This design was run with a modified .lib file in place of the original IHP SG13G2 PDK's. Gate delays, capacitances and power were changed (see the excerpt below), so these are not the results of the original IHP SG13G2. The PDK's .lef, .gds and wire RC files are unchanged.

### src/rtl/core_pkg.sv
// rtl/core_pkg.sv - shared fetch-stage types: FSM states, NOP encoding, fetch packet
package core_pkg;

  localparam int PKT_XLEN = 32;
  localparam logic [31:0] NOP_INSTR = 32'h0000_0013;

  typedef enum logic [1:0] {
    BOOT  = 2'd0,
    RUN   = 2'd1,
    FLUSH = 2'd2
  } fetch_state_e;

  typedef struct packed {
    logic [PKT_XLEN-1:0] pc;
    logic [31:0]         instr;
  } fetch_pkt_t;

endpackage

### src/rtl/fetch_fifo.sv
// rtl/fetch_fifo.sv - synchronous prefetch FIFO of fetch packets with flush
module fetch_fifo
  import core_pkg::*;
#(
  parameter int DEPTH = 4,
  localparam int AW = $clog2(DEPTH)
) (
  input  logic       clk,
  input  logic       resetn,
  input  logic       flush,
  input  logic       push,
  input  fetch_pkt_t push_data,
  input  logic       pop,
  output fetch_pkt_t head,
  output logic [AW:0] count,
  output logic       full,
  output logic       empty
);

  fetch_pkt_t    mem [DEPTH];
  logic [AW-1:0] wr_ptr;
  logic [AW-1:0] rd_ptr;
  logic          do_push;
  logic          do_pop;

  assign empty   = (count == '0);
  assign full    = (count == (AW+1)'(DEPTH));
  assign do_pop  = pop && !empty;
  assign do_push = push && (!full || do_pop);

  // Empty FIFO presents a NOP at pc 0 so decode never sees stale storage.
  assign head = empty ? '{pc: '0, instr: NOP_INSTR} : mem[rd_ptr];

  // Pointer and occupancy bookkeeping; pointers wrap naturally at power-of-two depth.
  always_ff @(posedge clk or negedge resetn) begin
    if (!resetn) begin
      wr_ptr <= '0;
      rd_ptr <= '0;
      count  <= '0;
    end else if (flush) begin
      wr_ptr <= '0;
      rd_ptr <= '0;
      count  <= '0;
    end else begin
      if (do_push) wr_ptr <= wr_ptr + 1'b1;
      if (do_pop)  rd_ptr <= rd_ptr + 1'b1;
      count <= count + {{AW{1'b0}}, do_push} - {{AW{1'b0}}, do_pop};
    end
  end

  // Entry storage; contents are only meaningful between the pointers.
  always_ff @(posedge clk) begin
    if (do_push) mem[wr_ptr] <= push_data;
  end

endmodule

### src/rtl/instr_fetch_unit.sv
// rtl/instr_fetch_unit.sv - RISC-V IF stage with prefetch FIFO and redirect flush (option: IFU_PERF_CNT_EN)
module instr_fetch_unit
  import core_pkg::*;
#(
  parameter int              XLEN       = 32,
  parameter logic [XLEN-1:0] RESET_PC   = '0,
  parameter int              FIFO_DEPTH = 4
) (
  input  logic            clk,
  input  logic            resetn,
  output logic            imem_req_valid,
  input  logic            imem_req_ready,
  output logic [XLEN-1:0] imem_req_addr,
  input  logic            imem_rsp_valid,
  input  logic [31:0]     imem_rsp_data,
  output logic            id_valid,
  input  logic            id_ready,
  output logic [31:0]     id_instr,
  output logic [XLEN-1:0] id_pc,
  input  logic            redirect_valid,
  input  logic [XLEN-1:0] redirect_pc
`ifdef IFU_PERF_CNT_EN
  ,
  output logic [31:0]     perf_fetch_cnt,
  output logic [31:0]     perf_flush_cnt
`endif
);

  localparam int CW = $clog2(FIFO_DEPTH) + 1;

  fetch_state_e    state, state_nxt;
  logic [XLEN-1:0] pc, pc_nxt, target, rsp_pc;
  logic [CW-1:0]   inflight, inflight_nxt, drop, drop_nxt, fifo_count;
  logic [CW:0]     occupancy;
  logic            req_hs, rsp_live, drop_hit, dec_hs;
  logic            fifo_flush, fifo_push, fifo_full, fifo_empty;
  fetch_pkt_t      push_pkt, head_pkt;

  assign target    = redirect_pc & {{(XLEN-2){1'b1}}, 2'b00};
  assign occupancy = {1'b0, fifo_count} + {1'b0, inflight};

  assign imem_req_valid = (state == RUN) && !fifo_full && (occupancy < (CW+1)'(FIFO_DEPTH));
  assign imem_req_addr  = pc;
  assign req_hs         = imem_req_valid && imem_req_ready;
  assign rsp_live       = imem_rsp_valid && (inflight != '0);
  assign drop_hit       = imem_rsp_valid && (drop != '0);
  assign dec_hs         = id_valid && id_ready;

  // Requests since the last redirect are contiguous, so the oldest one sits inflight words behind pc.
  assign rsp_pc   = pc - (XLEN'(inflight) << 2);
  assign push_pkt = '{pc: rsp_pc, instr: imem_rsp_data};

  assign id_valid = !fifo_empty;
  assign id_instr = head_pkt.instr;
  assign id_pc    = head_pkt.pc;

  fetch_fifo #(.DEPTH(FIFO_DEPTH)) u_fifo (
    .clk       (clk),
    .resetn    (resetn),
    .flush     (fifo_flush),
    .push      (fifo_push),
    .push_data (push_pkt),
    .pop       (dec_hs),
    .head      (head_pkt),
    .count     (fifo_count),
    .full      (fifo_full),
    .empty     (fifo_empty)
  );

  // Next-state: redirect wins; stale responses already in the memory pipe become drops.
  always_comb begin
    state_nxt    = state;
    pc_nxt       = pc;
    inflight_nxt = inflight;
    drop_nxt     = drop;
    fifo_flush   = 1'b0;
    fifo_push    = 1'b0;
    unique case (state)
      BOOT: begin
        state_nxt = RUN;
        if (redirect_valid) pc_nxt = target;
      end
      RUN: begin
        if (redirect_valid) begin
          pc_nxt       = target;
          fifo_flush   = 1'b1;
          inflight_nxt = '0;
          drop_nxt     = inflight + CW'(req_hs) - CW'(rsp_live);
          state_nxt    = (drop_nxt != '0) ? FLUSH : RUN;
        end else begin
          if (req_hs) pc_nxt = pc + XLEN'(4);
          fifo_push    = rsp_live;
          inflight_nxt = inflight + CW'(req_hs) - CW'(rsp_live);
        end
      end
      FLUSH: begin
        if (drop_hit)       drop_nxt = drop - 1'b1;
        if (redirect_valid) pc_nxt   = target;
        if (drop_nxt == '0) state_nxt = RUN;
      end
      default: state_nxt = BOOT;
    endcase
  end

  // State, PC and outstanding-request counters.
  always_ff @(posedge clk or negedge resetn) begin
    if (!resetn) begin
      state    <= BOOT;
      pc       <= RESET_PC;
      inflight <= '0;
      drop     <= '0;
    end else begin
      state    <= state_nxt;
      pc       <= pc_nxt;
      inflight <= inflight_nxt;
      drop     <= drop_nxt;
    end
  end

`ifdef IFU_PERF_CNT_EN
  // Saturating counters of delivered instructions and redirects.
  always_ff @(posedge clk or negedge resetn) begin
    if (!resetn) begin
      perf_fetch_cnt <= '0;
      perf_flush_cnt <= '0;
    end else begin
      if (dec_hs && (perf_fetch_cnt != '1))         perf_fetch_cnt <= perf_fetch_cnt + 32'd1;
      if (redirect_valid && (perf_flush_cnt != '1)) perf_flush_cnt <= perf_flush_cnt + 32'd1;
    end
  end
`endif

endmodule

### config.mk
export PLATFORM = ihp-sg13g2
export DESIGN_NAME = instr_fetch_unit
export DESIGN_NICKNAME = d
export VERILOG_FILES = /design/src/rtl/core_pkg.sv /design/src/rtl/fetch_fifo.sv /design/src/rtl/instr_fetch_unit.sv
export SDC_FILE = /design/constraint.sdc
export NUM_CORES = 1
export LEC_CHECK = 0
export BUFFER_PORTS_ARGS = -buffer_cell sg13g2_buf_1
export CAP_MARGIN = 15
export CELL_PAD_IN_SITES_DETAIL_PLACEMENT = 1
export CELL_PAD_IN_SITES_GLOBAL_PLACEMENT = 1
export CORE_MARGIN = 20
export CORE_UTILIZATION = 27
export DETAILED_ROUTE_END_ITERATION = 12
export GPL_TIMING_DRIVEN = 0
export HOLD_SLACK_MARGIN = 0.05
export LIB_FILES = /design/modified/sg13g2_stdcell_typ_1p20V_25C.lib
export PLACE_DENSITY_LB_ADDON = 0.1
export SYNTH_ARGS = -nofsm -noshare
export SYNTH_HDL_FRONTEND = slang
export SYNTH_SLANG_ARGS = --single-unit
### constraint.sdc
create_clock -name clk -period 4.2 [get_ports clk]
set_input_delay 0.21 -clock clk [delete_from_list [all_inputs] [get_ports clk]]
set_output_delay 0.21 -clock clk [all_outputs]
set_load 0.005 [all_outputs]
### ihp-sg13g2_excerpts/config.mk
# Some lines of ihp-sg13g2/config.mk
# A value set with ?= is a default, which the design's own settings replace.
export DONT_USE_CELLS += \
sg13g2_lgcp_1 \
sg13g2_sighold \
sg13g2_slgcp_1 \
sg13g2_dfrbp_2
export IO_PLACER_V ?= Metal2
export IO_PLACER_H ?= Metal3
export CORE_MARGIN ?= 17.5
export PLACE_DENSITY ?= 0.65
export MIN_ROUTING_LAYER    ?= Metal2
export MAX_ROUTING_LAYER    ?= Metal5
### ihp-sg13g2_excerpts/tech.lef
# Some lines of ihp-sg13g2/lef/sg13g2_tech.lef
LAYER Metal1
  TYPE ROUTING ;
  DIRECTION HORIZONTAL ;
  PITCH 0.42 ;
  WIDTH 0.16 ;
END Metal1
LAYER Metal2
  TYPE ROUTING ;
  DIRECTION VERTICAL ;
  PITCH 0.48 ;
  WIDTH 0.20 ;
END Metal2
LAYER Metal3
  TYPE ROUTING ;
  DIRECTION HORIZONTAL ;
  PITCH 0.42 ;
  WIDTH 0.20 ;
END Metal3
LAYER Metal4
  TYPE ROUTING ;
  DIRECTION VERTICAL ;
  PITCH 0.48 ;
  WIDTH 0.20 ;
END Metal4
LAYER Metal5
  TYPE ROUTING ;
  DIRECTION HORIZONTAL ;
  PITCH 0.42 ;
  WIDTH 0.20 ;
END Metal5
# Some lines of ihp-sg13g2/lef/sg13g2_stdcell.lef
SITE CoreSite
  CLASS CORE ;
  SIZE 0.48 BY 3.78 ;
END CoreSite
### ihp-sg13g2_excerpts/setRC.tcl
# Some lines of ihp-sg13g2/setRC.tcl
# kohm/um and pF/um, for estimates until the routed wires are extracted.
set_layer_rc -layer Metal2 -resistance 2.53519E-03 -capacitance 1.69121E-04
set_layer_rc -layer Metal3 -resistance 1.54329E-03 -capacitance 1.82832E-04
set_layer_rc -layer Metal4 -resistance 6.31424E-04 -capacitance 1.66454E-04
set_layer_rc -layer Metal5 -resistance 6.84051E-04 -capacitance 8.57431E-05
set_wire_rc -signal -resistance 2.07259E-03 -capacitance 1.73072E-04
set_wire_rc -clock -resistance 2.48603E-03 -capacitance 1.44812E-04
### ihp-sg13g2_excerpts/modified/cells.lib
/* Modified .lib (not the original IHP SG13G2 values) */
/* An excerpt, not the whole library; the values are the modified ones that the flow read. It holds,
   for a selection of cell families, the type with the most total area after synthesis of the first
   run. It also covers part of the worst setup path after synthesis of the first run. Some of that
   path's arcs have their delay table, with only the index points near the path's slews and loads.
   Further tables are examples, with their first few index points only. Everything else is left out.
   */
/* /design/modified/sg13g2_stdcell_typ_1p20V_25C.lib (modified) */
library (sg13g2_stdcell_typ_1p20V_25C) {
  delay_model : table_lookup;
  capacitive_load_unit (1,pf);
  leakage_power_unit : "1pW";
  time_unit : "1ns";
  voltage_unit : "1V";
  nom_voltage : 1.2;
  power_lut_template (POWER_7x7ds1) {
    variable_1 : input_transition_time;
    variable_2 : total_output_net_capacitance;
  }
  lu_table_template (TIMING_DELAY_7x7ds1) {
    variable_1 : input_net_transition;
    variable_2 : total_output_net_capacitance;
  }
  power_lut_template (passive_POWER_7x1ds1) {
    variable_1 : input_transition_time;
  }
  cell (sg13g2_a21oi_1) {
    area : 9.072;
    cell_leakage_power : 129.359;
    pin (Y) {
      direction : "output";
      function : "!((A1*A2)+B1)";
      max_capacitance : 0.3;
      timing () {
        related_pin : "A1";
        timing_sense : negative_unate;
        timing_type : combinational;
        cell_rise (TIMING_DELAY_7x7ds1) {
          index_1 ("0.0186, 0.0966, 0.174");
          index_2 ("0.001, 0.0234, 0.039");
          values ( \
            "0.0694271, 0.26448, 0.397729", \
            "0.107519, 0.31252, 0.446396", \
            "0.12837, 0.352909, 0.488489" \
          );
        }
      }
    }
    pin (A1) {
      direction : "input";
      capacitance : 0.00229058;
    }
    pin (A2) {
      direction : "input";
      capacitance : 0.00231761;
    }
    pin (B1) {
      direction : "input";
      capacitance : 0.0021875;
    }
  }
  cell (sg13g2_and2_1) {
    area : 9.072;
    cell_leakage_power : 242.194;
    pin (X) {
      direction : "output";
      function : "(A*B)";
      max_capacitance : 0.3;
      timing () {
        related_pin : "A";
        timing_sense : positive_unate;
        timing_type : combinational;
        cell_rise (TIMING_DELAY_7x7ds1) {
          index_1 ("0.0186, 0.0966");
          index_2 ("0.001, 0.0234, 0.039");
          values ( \
            "0.0815459, 0.166151, 0.219906", \
            "0.121139, 0.206941, 0.260603" \
          );
        }
      }
    }
    pin (A) {
      direction : "input";
      capacitance : 0.00188149;
    }
    pin (B) {
      direction : "input";
      capacitance : 0.00187673;
    }
  }
  cell (sg13g2_buf_1) {
    area : 7.2576;
    cell_leakage_power : 110.317;
    pin (X) {
      direction : "output";
      function : "A";
      max_capacitance : 0.3;
    }
    pin (A) {
      direction : "input";
      capacitance : 0.00183335;
    }
  }
  cell (sg13g2_buf_4) {
    area : 14.5152;
    pin (X) {
      direction : "output";
      function : "A";
      max_capacitance : 1.2;
      timing () {
        related_pin : "A";
        timing_sense : positive_unate;
        timing_type : combinational;
        cell_fall (TIMING_DELAY_7x7ds1) {
          index_1 ("0.0186, 0.0966");
          index_2 ("0.001, 0.0936, 0.156");
          values ( \
            "0.0749335, 0.151975, 0.194471", \
            "0.119814, 0.198066, 0.24075" \
          );
        }
      }
    }
    pin (A) {
      direction : "input";
      capacitance : 0.00299874;
    }
  }
  cell (sg13g2_dfrbpq_1) {
    area : 48.9888;
    cell_leakage_power : 724.933;
    pin (Q) {
      direction : "output";
      function : "IQ";
      max_capacitance : 0.3;
      timing () {
        related_pin : "CLK";
        timing_sense : non_unate;
        timing_type : rising_edge;
        cell_fall (TIMING_DELAY_7x7ds1) {
          index_1 ("0.0186, 0.0966, 0.174");
          index_2 ("0.001, 0.0234");
          values ( \
            "0.145028, 0.196571", \
            "0.18038, 0.232042", \
            "0.204146, 0.255781" \
          );
        }
      }
    }
    pin (CLK) {
      direction : "input";
      capacitance : 0.00191108;
      internal_power () {
        rise_power (passive_POWER_7x1ds1) {
          index_1 ("0.0186, 0.0966, 0.174");
          values ( \
            "0.00751182, 0.00724914, 0.00726709" \
          );
        }
      }
    }
    pin (D) {
      direction : "input";
      capacitance : 0.000979538;
    }
    pin (RESET_B) {
      direction : "input";
      capacitance : 0.0035098;
    }
    ff (IQ,IQN) {
      clear : "RESET_B'";
      clocked_on : "CLK";
      next_state : "D";
    }
  }
  cell (sg13g2_inv_1) {
    area : 5.4432;
    cell_leakage_power : 76.8639;
    pin (Y) {
      direction : "output";
      function : "!(A)";
      max_capacitance : 0.3;
      timing () {
        related_pin : "A";
        timing_sense : negative_unate;
        timing_type : combinational;
        cell_rise (TIMING_DELAY_7x7ds1) {
          index_1 ("0.0186, 0.0966");
          index_2 ("0.001, 0.0234");
          values ( \
            "0.0199478, 0.08235", \
            "0.0386384, 0.123558" \
          );
        }
      }
    }
    pin (A) {
      direction : "input";
      capacitance : 0.00246601;
    }
  }
  cell (sg13g2_mux2_1) {
    area : 18.144;
    cell_leakage_power : 519.775;
    pin (X) {
      direction : "output";
      function : "(!S*A0)+(S*A1)";
      max_capacitance : 0.3;
      timing () {
        related_pin : "A0";
        timing_sense : positive_unate;
        timing_type : combinational;
        cell_rise (TIMING_DELAY_7x7ds1) {
          index_1 ("0.0186, 0.0966");
          index_2 ("0.001, 0.0234, 0.039");
          values ( \
            "0.0948702, 0.179673, 0.232977", \
            "0.137516, 0.222718, 0.276138" \
          );
        }
      }
      internal_power () {
        related_pin : "S";
        rise_power (POWER_7x7ds1) {
          index_1 ("0.0186, 0.0966, 0.174");
          index_2 ("0.001, 0.0234");
          values ( \
            "0.00689835, 0.0071876", \
            "0.00682893, 0.00710351", \
            "0.00680521, 0.00702599" \
          );
        }
      }
    }
    pin (A0) {
      direction : "input";
      capacitance : 0.0025303;
    }
    pin (A1) {
      direction : "input";
      capacitance : 0.002625;
    }
    pin (S) {
      direction : "input";
      capacitance : 0.00459578;
    }
  }
  cell (sg13g2_nand2_1) {
    area : 7.2576;
    cell_leakage_power : 119.431;
    pin (Y) {
      direction : "output";
      function : "!(A*B)";
      max_capacitance : 0.3;
      timing () {
        related_pin : "A";
        timing_sense : negative_unate;
        timing_type : combinational;
        cell_rise (TIMING_DELAY_7x7ds1) {
          index_1 ("0.0186, 0.0966, 0.174");
          index_2 ("0.001, 0.0234");
          values ( \
            "0.0268072, 0.102495", \
            "0.0515726, 0.152825", \
            "0.0639316, 0.192703" \
          );
        }
      }
    }
    pin (A) {
      direction : "input";
      capacitance : 0.00305909;
    }
    pin (B) {
      direction : "input";
      capacitance : 0.00315681;
    }
  }
  cell (sg13g2_nor2_1) {
    area : 7.2576;
    cell_leakage_power : 92.8743;
    pin (Y) {
      direction : "output";
      function : "!(A+B)";
      max_capacitance : 0.3;
    }
    pin (A) {
      direction : "input";
      capacitance : 0.00297987;
    }
    pin (B) {
      direction : "input";
      capacitance : 0.00286068;
    }
  }
  cell (sg13g2_nor2b_1) {
    area : 9.072;
    pin (Y) {
      direction : "output";
      function : "!(A+!B_N)";
      max_capacitance : 0.3;
      timing () {
        related_pin : "B_N";
        timing_sense : positive_unate;
        timing_type : combinational;
        cell_rise (TIMING_DELAY_7x7ds1) {
          index_1 ("0.3294, 0.6408, 1.263");
          index_2 ("0.001, 0.0234, 0.039");
          values ( \
            "0.214418, 0.394662, 0.5174", \
            "0.271562, 0.45605, 0.578288", \
            "0.350381, 0.543207, 0.665288" \
          );
        }
      }
    }
    pin (A) {
      direction : "input";
      capacitance : 0.00286501;
    }
    pin (B_N) {
      direction : "input";
      capacitance : 0.00222061;
    }
  }
  cell (sg13g2_o21ai_1) {
    area : 9.072;
    cell_leakage_power : 192.493;
    pin (Y) {
      direction : "output";
      function : "!((A1+A2)*B1)";
      max_capacitance : 0.3;
      timing () {
        related_pin : "A1";
        timing_sense : negative_unate;
        timing_type : combinational;
        cell_fall (TIMING_DELAY_7x7ds1) {
          index_1 ("0.174, 0.3294");
          index_2 ("0.001, 0.0234");
          values ( \
            "0.15011, 0.344518", \
            "0.186155, 0.425097" \
          );
        }
      }
      internal_power () {
        related_pin : "B1";
        rise_power (POWER_7x7ds1) {
          index_1 ("0.0186, 0.0966, 0.174");
          index_2 ("0.001, 0.0234");
          values ( \
            "0.00153626, 0.00200214", \
            "0.00139714, 0.00178803", \
            "0.00153165, 0.00165681" \
          );
        }
      }
    }
    pin (A1) {
      direction : "input";
      capacitance : 0.00293325;
    }
    pin (A2) {
      direction : "input";
      capacitance : 0.00290632;
    }
    pin (B1) {
      direction : "input";
      capacitance : 0.00279238;
    }
  }
  cell (sg13g2_or2_1) {
    area : 9.072;
    cell_leakage_power : 148.215;
    pin (X) {
      direction : "output";
      function : "(A+B)";
      max_capacitance : 0.3;
    }
    pin (A) {
      direction : "input";
      capacitance : 0.00170344;
    }
    pin (B) {
      direction : "input";
      capacitance : 0.00158501;
    }
  }
  cell (sg13g2_or4_1) {
    area : 14.5152;
    pin (X) {
      direction : "output";
      function : "(A+B+C+D)";
      max_capacitance : 0.3;
      timing () {
        related_pin : "D";
        timing_sense : positive_unate;
        timing_type : combinational;
        cell_fall (TIMING_DELAY_7x7ds1) {
          index_1 ("0.0186, 0.0966");
          index_2 ("0.001, 0.0234, 0.039");
          values ( \
            "0.143531, 0.231988, 0.274722", \
            "0.169908, 0.258725, 0.301071" \
          );
        }
      }
    }
    pin (A) {
      direction : "input";
      capacitance : 0.00178562;
    }
    pin (B) {
      direction : "input";
      capacitance : 0.00172303;
    }
    pin (C) {
      direction : "input";
      capacitance : 0.00170043;
    }
    pin (D) {
      direction : "input";
      capacitance : 0.00164378;
    }
  }
  cell (sg13g2_tiehi) {
    area : 7.2576;
    cell_leakage_power : 114.971;
    pin (L_HI) {
      direction : "output";
      function : "1";
    }
  }
  cell (sg13g2_xnor2_1) {
    area : 14.5152;
    cell_leakage_power : 188.924;
    pin (Y) {
      direction : "output";
      function : "!(A^B)";
      max_capacitance : 0.3;
      timing () {
        related_pin : "B";
        timing_sense : non_unate;
        timing_type : combinational;
        cell_rise (TIMING_DELAY_7x7ds1) {
          index_1 ("0.0186, 0.0966, 0.174");
          index_2 ("0.001, 0.0234");
          values ( \
            "0.0758954, 0.290138", \
            "0.121457, 0.348119", \
            "0.150031, 0.4033" \
          );
        }
      }
    }
    pin (A) {
      direction : "input";
      capacitance : 0.00562179;
    }
    pin (B) {
      direction : "input";
      capacitance : 0.00508831;
    }
  }
}
Results with the modified .lib:
; Word level (Yosys, flattened, before mapping)
; Memory sizes are Yosys's and may differ from the RTL's.
; Cells that the tools add are included.
[word_totals]
ff_bits = 47
ram_bits = 256
input_bits = 70
output_inout_bits = 98
word_cells = 76
mem_count = 1
[mem_list]
columns = memory, words, word_bits, read_ports, rd_ports_with_merged_regs, write_ports, line_no
row1 = u_fifo.mem, 4, 64, 1, 0, 1, fetch_fifo.sv:20  ; fetch_pkt_t mem [DEPTH];
[classes]
add_sub_neg = 10
order_cmp = 1
eq_ne = 7
muxes = 25
reduce_logical = 25
[op_table]
columns = operator, count
row1 = 2-to-1 mux 32 bit, 3
row2 = 2-to-1 mux 64 bit, 1
row3 = case mux 32 bit (2 select lines), 1
row4 = adder 32 x 3 -> 32 bit (second input constant), 1
row5 = subtractor 32 x 5 -> 32 bit, 1
row6 = 2-to-1 mux 3 bit, 5
row7 = 2-to-1 mux 2 bit, 7
row8 = nonzero test 3 bit, 3
row9 = logical AND 1 bit, 8
row10 = nonzero test 2 bit, 4
row11 = adder 3 x 1 -> 3 bit, 2
row12 = zero test 3 bit, 2
row13 = 2-to-1 mux 1 bit, 6
row14 = case mux 2 bit (3 select lines), 1
row15 = case mux 3 bit (2 select lines), 1
row16 = subtractor 3 x 1 -> 3 bit, 2
row17 = adder 2 x 1 -> 2 bit (second input constant), 2
row18 = adder 3 x 3 -> 4 bit, 1
row19 = less-than comparator 4 x 3 -> 1 bit (second input constant), 1
row20 = inequality test 2 bit (second input constant), 2
row21 = AND reduction 2 bit, 2
row22 = == test 3 bit (second input constant), 1
row23 = inequality test 3 bit (second input constant), 1
row24 = AND reduction 3 bit, 1
row25 = 8 further kinds, 9

; Longest topological paths before layout
; Gate-level depths: netlist of the first run.
[depth]
depth_word = 11
ltp_mapped = 11

; Modules after synthesis
; From an unflattened synthesis of the first run, not the netlist that was laid out.
[hier_totals]
hier_cells = 1211
area_unflattened_um2 = 28296.7
[by_module_without_submodules]
columns = mod, n_inst, cells_each, area_each_um2, seq_area_each_um2
row1 = fetch_fifo, 1, 751, 22186.5, 12884.1
row2 = instr_fetch_unit, 1, 460, 6110.2, 1861.6

; Worst setup path after synthesis of the first run
; OpenSTA, ideal clock, no wires.
[synth_timing]
path_type = reg-to-reg
start = reg pc[12], in the netlist imem_req_addr[12]
end = mem u_fifo.mem[2][53] (netlist bit)
setup_ns = 0.132
arrival_time_ns = 1.701
required_time_ns = 4.068
path_slack_ns = 2.366
path_stages_with_launch = 10
synth_period_minus_slack_ns = 1.834
cell_sequence = dfrbpq_1 > buf_8 > or2_1 > buf_2 > or4_1 > buf_4 > nor4_2 > nor2b_1 > xnor2_1 > o21ai_1
[synth_between]
elab_chain_cells = 1
[synth_rtl]
columns = item, line_no
row1 = "start, declared", instr_fetch_unit.sv:32  ; logic [XLEN-1:0] pc, pc_nxt, target, rsp_pc;
row2 = "start signal, assigned", instr_fetch_unit.sv:114  ; pc <= pc_nxt;
row3 = subtractor 32 x 5 -> 32 bit, instr_fetch_unit.sv:50  ; assign rsp_pc = pc - (XLEN'(inflight) << 2);
row4 = "end, declared", fetch_fifo.sv:20
; Every way passes these cells.

; Worst setup path after layout of the first run
[layout_timing]
start = reg inflight[2]
end = mem u_fifo.mem[1][58] (netlist bit)
[layout_between]
elab_chain_cells = 7
word_cells_on_any_way = 8
[layout_rtl]
columns = item, line_no
row1 = "start, declared", instr_fetch_unit.sv:33  ; logic [CW-1:0] inflight, inflight_nxt, drop, drop_nxt, fifo_count;
row2 = "start signal, assigned", instr_fetch_unit.sv:115  ; inflight <= inflight_nxt;
row3 = "parallel branches: the longest is 7 deep, another holds subtractor 32 x 5 -> 32 bit", --
; Several ways; the timed one is not identified.

; Use of the excerpt's cells after synthesis of the first run
[synth_cells_by_type]
columns = cell_type, count, area_um2
row1 = dfrbpq_1, 293, 14353.7
row2 = mux2_1, 134, 2431.3
row3 = o21ai_1, 179, 1623.9
row4 = nand2_1, 145, 1052.4
row5 = and2_1, 68, 616.9
row6 = buf_1, 73, 529.8
row7 = xnor2_1, 29, 420.9
row8 = a21oi_1, 39, 353.8
row9 = buf_4, 17, 246.8
row10 = nor2_1, 29, 210.5
row11 = inv_1, 30, 163.3
row12 = or2_1, 13, 117.9
row13 = nor2b_1, 12, 108.9
row14 = or4_1, 5, 72.6
row15 = tiehi, 1, 7.3
row16 = types not in the excerpt (21), 246, 4373.7
row17 = total, 1313, 26683.6

; Cell delays on the worst setup path before layout of the first run
; OpenSTA, ideal clock, no wires.
[synth_path_start]
path_type = reg-to-reg
launch_clock_arrival_ns = 0.0000
[synth_arcs]
columns = cell_type, pins, edges, input_transition_ns, load_pF, cell_delay_ns, t_out_ns
row1 = dfrbpq_1, CLK -> Q, rise -> fall, 0.0000, 0.0118, 0.1615, 0.1615
row2 = buf_8, A -> X, fall -> fall, 0.0428, 0.0214, 0.0982, 0.2596
row3 = or2_1, A -> X, fall -> fall, 0.0293, 0.0021, 0.1019, 0.3616
row4 = buf_2, A -> X, fall -> fall, 0.0261, 0.0074, 0.0878, 0.4494
row5 = or4_1, D -> X, fall -> fall, 0.0304, 0.0029, 0.1549, 0.6043
row6 = buf_4, A -> X, fall -> fall, 0.0426, 0.0142, 0.0998, 0.7041
row7 = nor4_2, B -> Y, fall -> rise, 0.0322, 0.0253, 0.3488, 1.0530
row8 = nor2b_1, B_N -> Y, rise -> rise, 0.3665, 0.0051, 0.2544, 1.3074
row9 = xnor2_1, B -> Y, rise -> rise, 0.0949, 0.0122, 0.2333, 1.5406
row10 = o21ai_1, A1 -> Y, rise -> fall, 0.2199, 0.0010, 0.1606, 1.7013
[synth_capture]
arrival_time_ns = 1.7013
required_time_ns = 4.0675
path_slack_ns = 2.3662

Results with the modified .lib:
==> metrics, run 1 <==
synthesized instance count=roughly 1,300; CTS Hold Bufs=0; FF-to-FF path depth=13; gpl congestion=between 0.5 and 0.6; footprint of the multi-input gates=between 10,000 and 15,000 um^2; # fillers=6,707; share of cells above drive strength 1=roughly 6.6%; site row count=slightly above 80; Rel. slew slack=77.8%; FMAX=0.341 GHz; reg-to-reg setup timing slack=1.27 ns; Hold Slack=0.158 ns; crit path launch=inflight[2]; Mapped Avg Cell Area=20.3 um^2; vias=10,810; Pins Over Slew Limit=0; Die Wd=354 um; Main synth FF type=dfrbpq_1; Slew @ Worst Pin=0.555 ns; CP top delay family=buffers and inverters; CTS clk-pin slew, worst paths=about 0.03 ns; period utilization=69.8%; Place WS=1.16 ns; critical path's slowest cell=nor3_2; sequential cell area=around 14,000 um^2; first-pass GRT wire length=around 99,000 um; post-DR wirelength/cell=36.3 um; buffers and inverters on the worst path=8; die area=approximately 130,000 um^2; TritonCTS buffer count=46; CP most frequent cell=buf_1; CP required=4.37 ns; # resized after CTS=0; drt total wl=67,600 um; fin cells=~1,900; clock sink count=293; grt ovf=0; pwr dens=241 nW/um^2; CTS tree=built; critical path cell sequence=buf_4 -> buf_1 -> or2_1 -> buf_1 -> o21ai_1 -> nor3_2 -> nand3_1 -> buf_1 -> buf_4 -> buf_1 -> buf_4 -> buf_1 -> o21ai_1; DRC=0; # setup viols final=0; Core ar.=a little under 100,000 um^2; Yosys top cell by area=dfrbpq_1; Nets=1,930; Hold Path Stages=2; initial core utilization=~27%; I/O Pins=168; sequential element share of the synthesized area=53.8%; Worst path max stage delay=0.32 ns; critical path depth=13; final worst setup slack=1.27 ns; Detailed Route Iter0 Violations=396; antenna viol nets, final=0; Setup CP Type=flop to flop; die height=354 um; CP startpoint kind=flop; synth top area cells=dfrbpq_1 (54%), mux2_1 (9.1%), mux4_1 (8.9%), o21ai_1 (6.1%), nand2_1 (3.9%); Leak=7860 nW; RSZ-0062 raised after global routing=false; post-route cell area=32,600 um^2; Area Overhead vs Synth=22.0%; Well Taps=0; placed cell area=30,300 um^2; largest net degree at the start of global routing=9; Clock Power Share=24.9%; DR pass1 iterations=4; WP data arrival=just over 3 ns; peak supply drop=4.00 mV; Switching Share=between 30% and 40%; Worst Min Path Start=imem_rsp_data[10]; Comb pwr share=31.3%; vias in the first global route=between 10,000 and 15,000; sequential power share=a little over two fifths; Global Route Usage Sum=6.99%; flops & latches, synth=293; maximum clock path buffer count=3; # port buffers=~160; # diodes=0; commonest non-fill, non-tap cell in the layout=buf_1; max-fanout violation count=0; Int Pwr=approximately 0.0054 W; initial antenna violation count=0; commonest non-fill, non-tap cells in the layout=buf_1 (322), dfrbpq_1 (293), tiehi (248); worst-skew pair later-pin latency=0.33 ns; final-report hold violation count=0; Ys Warns=1; Max Cap Viol=0; Root Driver=buf_16; Mapped Area=26,700 um^2; Via density=5.81; H-tree depth=3; setup bufs post-CTS=0; Yosys top cell area share=53.8%; status=finished clean; r2r startpoint=inflight[2]; post-layout min period=2.93 ns; DPL Wire Length=52,900 um; Hold Path Class=input port to flop; Final Skew=0.00795 ns; Critical Path Fanout Max=8; Placed Instances=1,812; post-synth cell types=36; setup TNS=0 ns; P_sw=0.00240 W; Critical Path End Type=flop
## registers in the layout, indices dropped and copies added (netlist names)
register	count
drop	3
u_fifo.rd_ptr	2
state	2
imem_req_addr	30
u_fifo.mem	248
u_fifo.count	3
inflight	3
u_fifo.wr_ptr	2
## cells by family after synthesis
group                  share of synthesized area (%)
AND/OR/NAND/NOR                                 12.0
flip-flops                                      53.8
AO/OA/AOI/OAI                                   8.76
multiplexers                                    18.0
buffers and inverters                           5.43
XOR/XNOR                                        2.01
other                                         0.0544
## Yosys cell counts, types with 2 or more instances
master / instances
xnor2_1: 29
and2_1: 68
mux2_1: 134
nor4_1: 7
nand3_1: 33
buf_1: 73
a22oi_1: 21
nand2_1: 145
and3_1: 5
inv_1: 30
or4_1: 5
nor2_1: 29
or3_1: 4
mux4_1: 62
and4_1: 3
nor4_2: 2
a221oi_1: 2
nand4_1: 13
nand2b_1: 5
nand3b_1: 4
dfrbpq_1: 293
o21ai_1: 179
buf_2: 46
xor2_1: 8
a21o_1: 8
buf_4: 17
nor2b_1: 12
buf_8: 2
nor3_2: 4
nor3_1: 14
or2_1: 13
a21oi_1: 39
## through the flow
step	power [W]	util, %
after global placement	0.00591	30.5
after floorplan	0.00496	-
after CTS	0.00800	33.5
after detailed placement	0.00601	31.1
after global routing	0.00842	33.5
final	0.00785	33.5
## layer usage
metal	vias up	wire length, um	global-route usage [%]
Metal5	-	0	0
Metal4	0	614	0.160
Metal3	52	34500	12.9
Metal2	5008	32500	15.1
Metal1	5750	-	-
## power groups by stage
| stage | Sequential [W] | Combinational, W | Clock, W |
|---|---|---|---|
| after floorplan | 0.00339 | 0.00156 | 0 |
| after global placement | 0.00347 | 0.00244 | 0 |
| after detailed placement | 0.00347 | 0.00254 | 0 |
| after CTS | 0.00345 | 0.00255 | 0.00200 |
| after global routing | 0.00350 | 0.00281 | 0.00211 |
| final | 0.00344 | 0.00245 | 0.00196 |
## worst paths after layout
check / to
max: u_fifo.mem[1][58]
min: u_fifo.mem[3][10]
max reg2reg: u_fifo.mem[1][58]
min reg2reg: u_fifo.mem[3][35]
max in group asynchronous: imem_req_addr[2]
min in group asynchronous: inflight[2]
## final cells by class
| type | count | share of cell area [%] |
|---|---|---|
| flip-flops and latches | 293 | 44.1 |
| tie cells | 252 | 5.62 |
| inverters | 30 | 0.502 |
| repair buffers | 249 | 5.55 |
| plain buffers | 139 | 3.95 |
| clock buffers | 50 | 6.90 |
| multi-input cells | 849 | 33.4 |
## worst register-to-register path, stage by stage, from the launching register on
cell	delay (ns)
dfrbpq_1	0.16
buf_4	0.10
buf_1	0.27
or2_1	0.15
buf_1	0.13
o21ai_1	0.21
nor3_2	0.32
nand3_1	0.26
buf_1	0.17
buf_4	0.12
buf_1	0.22
buf_4	0.18
buf_1	0.24
o21ai_1	0.25
Power figures use the tool's default switching activity.
==> run 2, diff against run 1 <==
Clock period 4.2 ns to 2.5 ns, I/O delays scaled along.
Results with the modified .lib:
==> run 2 against run 1 <==
Net effect:
- clock-buffer cell count unchanged
- sequential share of layout area is 1.3 points lower
- register-to-register slack got worse by 1.1 ns
- utilization is 1.0 points higher
- hold slack worse by 0.058 ns
- via count increased by 2.4%
- first-iteration DRC count is 1.3% lower
- sequential cell count did not move
- routed wire length grew 1.2%
- critical path type unchanged
==> metrics, run 2 (synthesis gave the netlist of run 1 again) <==
Worst path max stage delay=0.25 ns; Pins Over Slew Limit=0; reg-to-reg setup timing slack=0.19 ns; Critical Path End=u_fifo.mem[1][30]; worst-skew pair later-pin latency=~0.33 ns; share of cells above drive strength 1=10.0%; CTS clk-pin slew, worst paths=approximately 0.030 ns; Max Cap Viol=0; Root Driver=buf_16; Int Pwr=roughly 0.0092 W; peak supply drop=6.67 mV; r2r startpoint=inflight[2]; first-pass GRT wire length=about 100,000 um; # port buffers=158; Critical Path Fanout Max=8; Worst Min Path Start=imem_rsp_data[0]; Nets=1,989; vias=about 11,000; routed wl Metal4=just over 800 um; period utilization=92.3%; I/O Pins=168; commonest non-fill, non-tap cells in the layout=dfrbpq_1 (293), buf_1 (287), tiehi (248); vias in the first global route=12,529; Leak=slightly below 8000 nW; CTS tree=built; gpl congestion=0.516; number of flip-flops in the largest register=between 200 and 250; Hold Path Class=input port to flop; crit path launch=inflight[2]; FF-to-FF path depth=13; fin cells=1,921; post-layout util=34.5%; P_sw=about 0.004 W; clock sink count=293; Slew @ Worst Pin=0.520 ns; critical path's slowest cell=mux2_1; Global Route Usage Sum=between 7 and 8%; maximum clock path buffer count=3; initial antenna violation count=0; DPL Wire Length=52,900 um; drt total wl=68,500 um; critical path cell sequence=buf_4 -> buf_4 -> or2_1 -> buf_1 -> o21ai_1 -> buf_1 -> or3_1 -> buf_2 -> nor3_1 -> buf_4 -> buf_2 -> buf_2 -> mux2_1; site row count=slightly above 80; Via density=5.76; commonest non-fill, non-tap cell in the layout=dfrbpq_1; H-tree depth=3; WP data arrival=2.52 ns; # setup viols final=0; DR pass1 iterations=4; post-layout min period=approximately 2.3 ns; routed length on Metal3=about 35,000 um; CP startpoint kind=flop; TritonCTS buffer count=46; # diodes=0; # fillers=6,659; Hold Slack=between 0.09 and 0.1 ns; Switching Share=30.6%; Final Skew=0.00748 ns; Comb pwr share=around a third; die area=around 130,000 um^2; Core ar.=97,300 um^2; critical path depth=13; post-DR wirelength/cell=35.6 um; sequential power share=43.5%; total power draw=0.0133 W; initial core utilization=a little over a quarter; setup TNS=0 ns; Rel. slew slack=79.3%; FMAX=~0.43 GHz; pwr dens=about 400 nW/um^2; length of routed wiring on Metal2=33,000 um; buffers and inverters on the worst path=8; final-report hold violation count=0; largest net degree at the start of global routing=9; grt ovf=0; Well Taps=0; Critical Path End Type=flop; Die Wd=354 um; Detailed Route Iter0 Violations=391; Reg with most FFs=u_fifo.mem; antenna viol nets, final=0; Setup CP Type=flop to flop; DRC=0; Area Overhead vs Synth=25.8%; CP required=2.71 ns; status=finished clean; worst reg2reg endpoint=u_fifo.mem[1][30]; die height=around 350 um; Clock Power Share=between 20% and 30%; max-fanout violation count=0; CP top delay family=buffers and inverters; Placed Instances=1,812
## run 2: changes by cell type in the layout (fill, tap and decap cells not counted), sizes merged
cell / before / now
dlygate4sd3: 0 / 29
buf: 438 / 468
## run 2: power by group through the flow
stage	Clock (W)	Combinational, W	Sequential, W
CTS	0.00336	0.00434	0.00579
finish	0.00328	0.00422	0.00578
floorplan	0	0.00263	0.00570
global route	0.00354	0.00482	0.00588
global placement	0	0.00410	0.00582
detailed placement	0	0.00427	0.00583
## run 2: area by class of cell
cell class	count	area (um^2)	share of cell area [%]
sequential	293	14400	42.8
multi-input combinational	849	10900	32.4
timing repair buffer	308	2790	8.30
clock buffer	50	2250	6.69
tie	252	1830	5.45
buffer	139	1300	3.87
inverter	30	165	0.492
## run 2: metal layers
metal | up-vias | GRT usage (%) | part of all wire (%)
Metal5 | - | 0 | 0.063
Metal4 | 4 | 0.163 | 1.2
Metal3 | 58 | 13.0 | 51
Metal2 | 5138 | 15.3 | 48
Metal1 | 5867 | - | -
## run 2: worst min-delay path by stage
stage          cells after the start                 to
3_5_place_dp                       2  u_fifo.mem[0][61]
4_1_cts                            2   u_fifo.mem[0][5]
6_report                           2   u_fifo.mem[1][0]
3_3_place_gp                       2  u_fifo.mem[3][48]
5_1_grt                            2   u_fifo.mem[0][5]
2_1_floorplan                      0            drop[0]
## run 2: timing repair
item / in CTS / in global routing
setup buffers: 15 / 15
endpoints found under the hold margin: 106 / 0
hold buffers: 29 / 0
pin swaps: 12 / 8
gates resized for setup: 52 / 39
setup endpoints to repair: 276 / 223
## run 2: worst register-to-register path, stage by stage (launching register included)
cell and delay (ns):
dfrbpq_1 0.16, buf_4 0.10, buf_4 0.14, or2_1 0.09, buf_1 0.13, o21ai_1 0.19
buf_1 0.14, or3_1 0.14, buf_2 0.14, nor3_1 0.14, buf_4 0.21, buf_2 0.15
buf_2 0.22, mux2_1 0.25
## run 2: stage by stage
stage | area [um^2] | worst slack, ns
floorplan | 28500 | 0.666
global placement | 29600 | -0.0222
detailed placement | 30300 | -0.537
CTS | 33300 | 0.00463
global route | 33600 | -0.00485
finish | 33600 | 0.193
==> run 3, diff against run 2 <==
Settings changed: SETUP_SLACK_MARGIN set to 0.2, SLEW_MARGIN set to 25.
Results with the modified .lib:
==> run 3 against run 2 <==
Net effect:
- setup slack better by 0.16 ns
- critical path depth stayed put
- cell count rose by 1.1%
- global-route usage barely moved
- first-iteration DRC count fell by 1.5%
- register-to-register slack improved by 0.16 ns
- power up 0.67%
- utilization grew 0.44 points
- clock-buffer cell count stayed put
==> metrics, run 3 (synthesis gave the netlist of run 1 again) <==
H-tree depth=3; Root Driver=buf_16; clock sink count=just under 300; FMAX=~0.47 GHz; share of cells above drive strength 1=11.3%; placed cell area=30,300 um^2; CP top delay family=buffers and inverters; Leak=7700 nW; # fillers=6,645; CP required=around 2.7 ns; Detailed Route Iter0 Violations=385; DPL Wire Length=around 53,000 um; commonest non-fill, non-tap cells in the layout=dfrbpq_1 (292), buf_1 (288), tiehi (248); DR pass1 iterations=4; RSZ-0062 raised after global routing=true; Critical Path Fanout Max=8; period utilization=85.9%; WP data arrival=2.35 ns; Slew @ Worst Pin=between 0.4 and 0.5 ns; Clock Power Share=24.5%; worst-skew pair later-pin latency=0.32 ns; TritonCTS buffer count=46; vias in the first global route=12,578; final worst setup slack=0.353 ns; Core ar.=97,300 um^2; crit path launch=inflight[2]; commonest non-fill, non-tap cell in the layout=dfrbpq_1; Comb pwr share=32.2%; Well Taps=0; drt total wl=~69,000 um; status=finished clean; Global Route Usage Sum=7.07%; max-fanout violation count=0; DRC=0; Switching Share=around 31%; maximum clock path buffer count=3; largest net degree at the start of global routing=9; final-report hold violation count=0; site row count=82; Setup CP Type=flop to flop; Nets=slightly above 2,000; initial core utilization=between 20% and 30%; Pins Over Slew Limit=0; antenna viol nets, final=0; I/O Pins=168; post-DR wirelength/cell=about 35 um; number of flip-flops in the largest register=between 200 and 250; fin cells=1,943; buffers and inverters on the worst path=8; first-pass GRT wire length=100,000 um; Int Pwr=0.00928 W; CTS tree=built; die area=between 100,000 and 150,000 um^2; # diodes=0; Reg with most FFs=u_fifo.mem; Rel. slew slack=between 80% and 90%; Critical Path End Type=flop; r2r startpoint=inflight[2]; peak supply drop=6.38 mV; # port buffers=around 160; Die Wd=354 um; grt ovf=0; critical path's slowest cell=mux2_1; total power draw=0.0134 W; pwr dens=approximately 390 nW/um^2; Worst Min Path Start=imem_rsp_data[0]; Via density=5.73; Metal2 usage=between 10% and 20%; Max Cap Viol=0; critical path cell sequence=buf_4 -> buf_8 -> or2_1 -> buf_2 -> o21ai_1 -> buf_1 -> or3_1 -> buf_2 -> nor3_1 -> buf_4 -> buf_2 -> buf_4 -> mux2_1; vias=11,141; die height=354 um; initial antenna violation count=0; gpl congestion=0.516; Placed Instances=1,812; post-route cell area=roughly 34,000 um^2; sequential power share=between 40% and 50%; Place WS=-0.537 ns; Final Skew=0.00630 ns; Worst path max stage delay=roughly 0.22 ns; Hold Path Class=input port to flop; grt Metal4 use=0.163%; GRT Metal3 Usage=between 10% and 20%; CP startpoint kind=flop; gr busiest metal=Metal2; # setup viols final=0; CTS clk-pin slew, worst paths=0.03 ns; post-layout min period=~2.1 ns; Area Overhead vs Synth=27.4%; P_sw=0.00408 W
==> run 3: power by group through the flow <==
stage / clock [W] / sequential (W) / combinational [W]
2_1_floorplan: 0 / 0.00570 / 0.00263
3_5_place_dp: 0 / 0.00583 / 0.00427
5_1_grt: 0.00354 / 0.00588 / 0.00492
3_3_place_gp: 0 / 0.00582 / 0.00410
6_report: 0.00328 / 0.00578 / 0.00431
4_1_cts: 0.00336 / 0.00579 / 0.00439
==> run 3: per-layer routing <==
| metal | up-vias | wire, um |
|---|---|---|
| Metal5 | - | 0 |
| Metal4 | 0 | 1060 |
| Metal3 | 82 | 34500 |
| Metal2 | 5139 | 33000 |
| Metal1 | 5920 | - |
==> run 3: worst register-to-register path: cells and delay by family (launching register included) <==
kind	cells	stage delay (ns)
mux	1	0.22
buf+inv	8	1.11
simple gates	3	0.37
flops	1	0.16
compound gates	1	0.16
==> run 3: layout make-up <==
type	instances	area (um^2)	share of cell area (%)
plain buffers	139	1340	3.93
clock buffers	50	2250	6.61
inverters	30	165	0.486
multi-input cells	849	10900	32.1
flip-flops and latches	293	14400	42.2
tie cells	252	1830	5.38
repair buffers	330	3160	9.28
==> run 3: metrics by stage <==
step	hold WS (ns)	setup TNS [ns]	util, %
global route	0.0707	0	34.9
detailed placement	0.297	-58.47	31.1
floorplan	0.216	0	-
global placement	0.290	-0.162	30.5
CTS	0.0522	0	34.5
finish	0.102	0	34.9
==> run 3: worst paths after layout <==
check,to,slack (ns),cells past startpoint
max,u_fifo.mem[1][22],0.35,13
min in group asynchronous,inflight[2],0.27,2
max reg2reg,u_fifo.mem[1][22],0.35,13
min,u_fifo.mem[1][0],0.10,2
max in group asynchronous,imem_req_addr[2],1.89,3
min reg2reg,u_fifo.mem[0][58],0.30,2
==> run 3: timing repair <==
action                     CTS  global route
resized for setup           90            47
setup endpoints to repair  308           257
hold endpoints to repair   106             0
hold buffers                29             0
setup buffers               31            21
pin swaps                   21            20
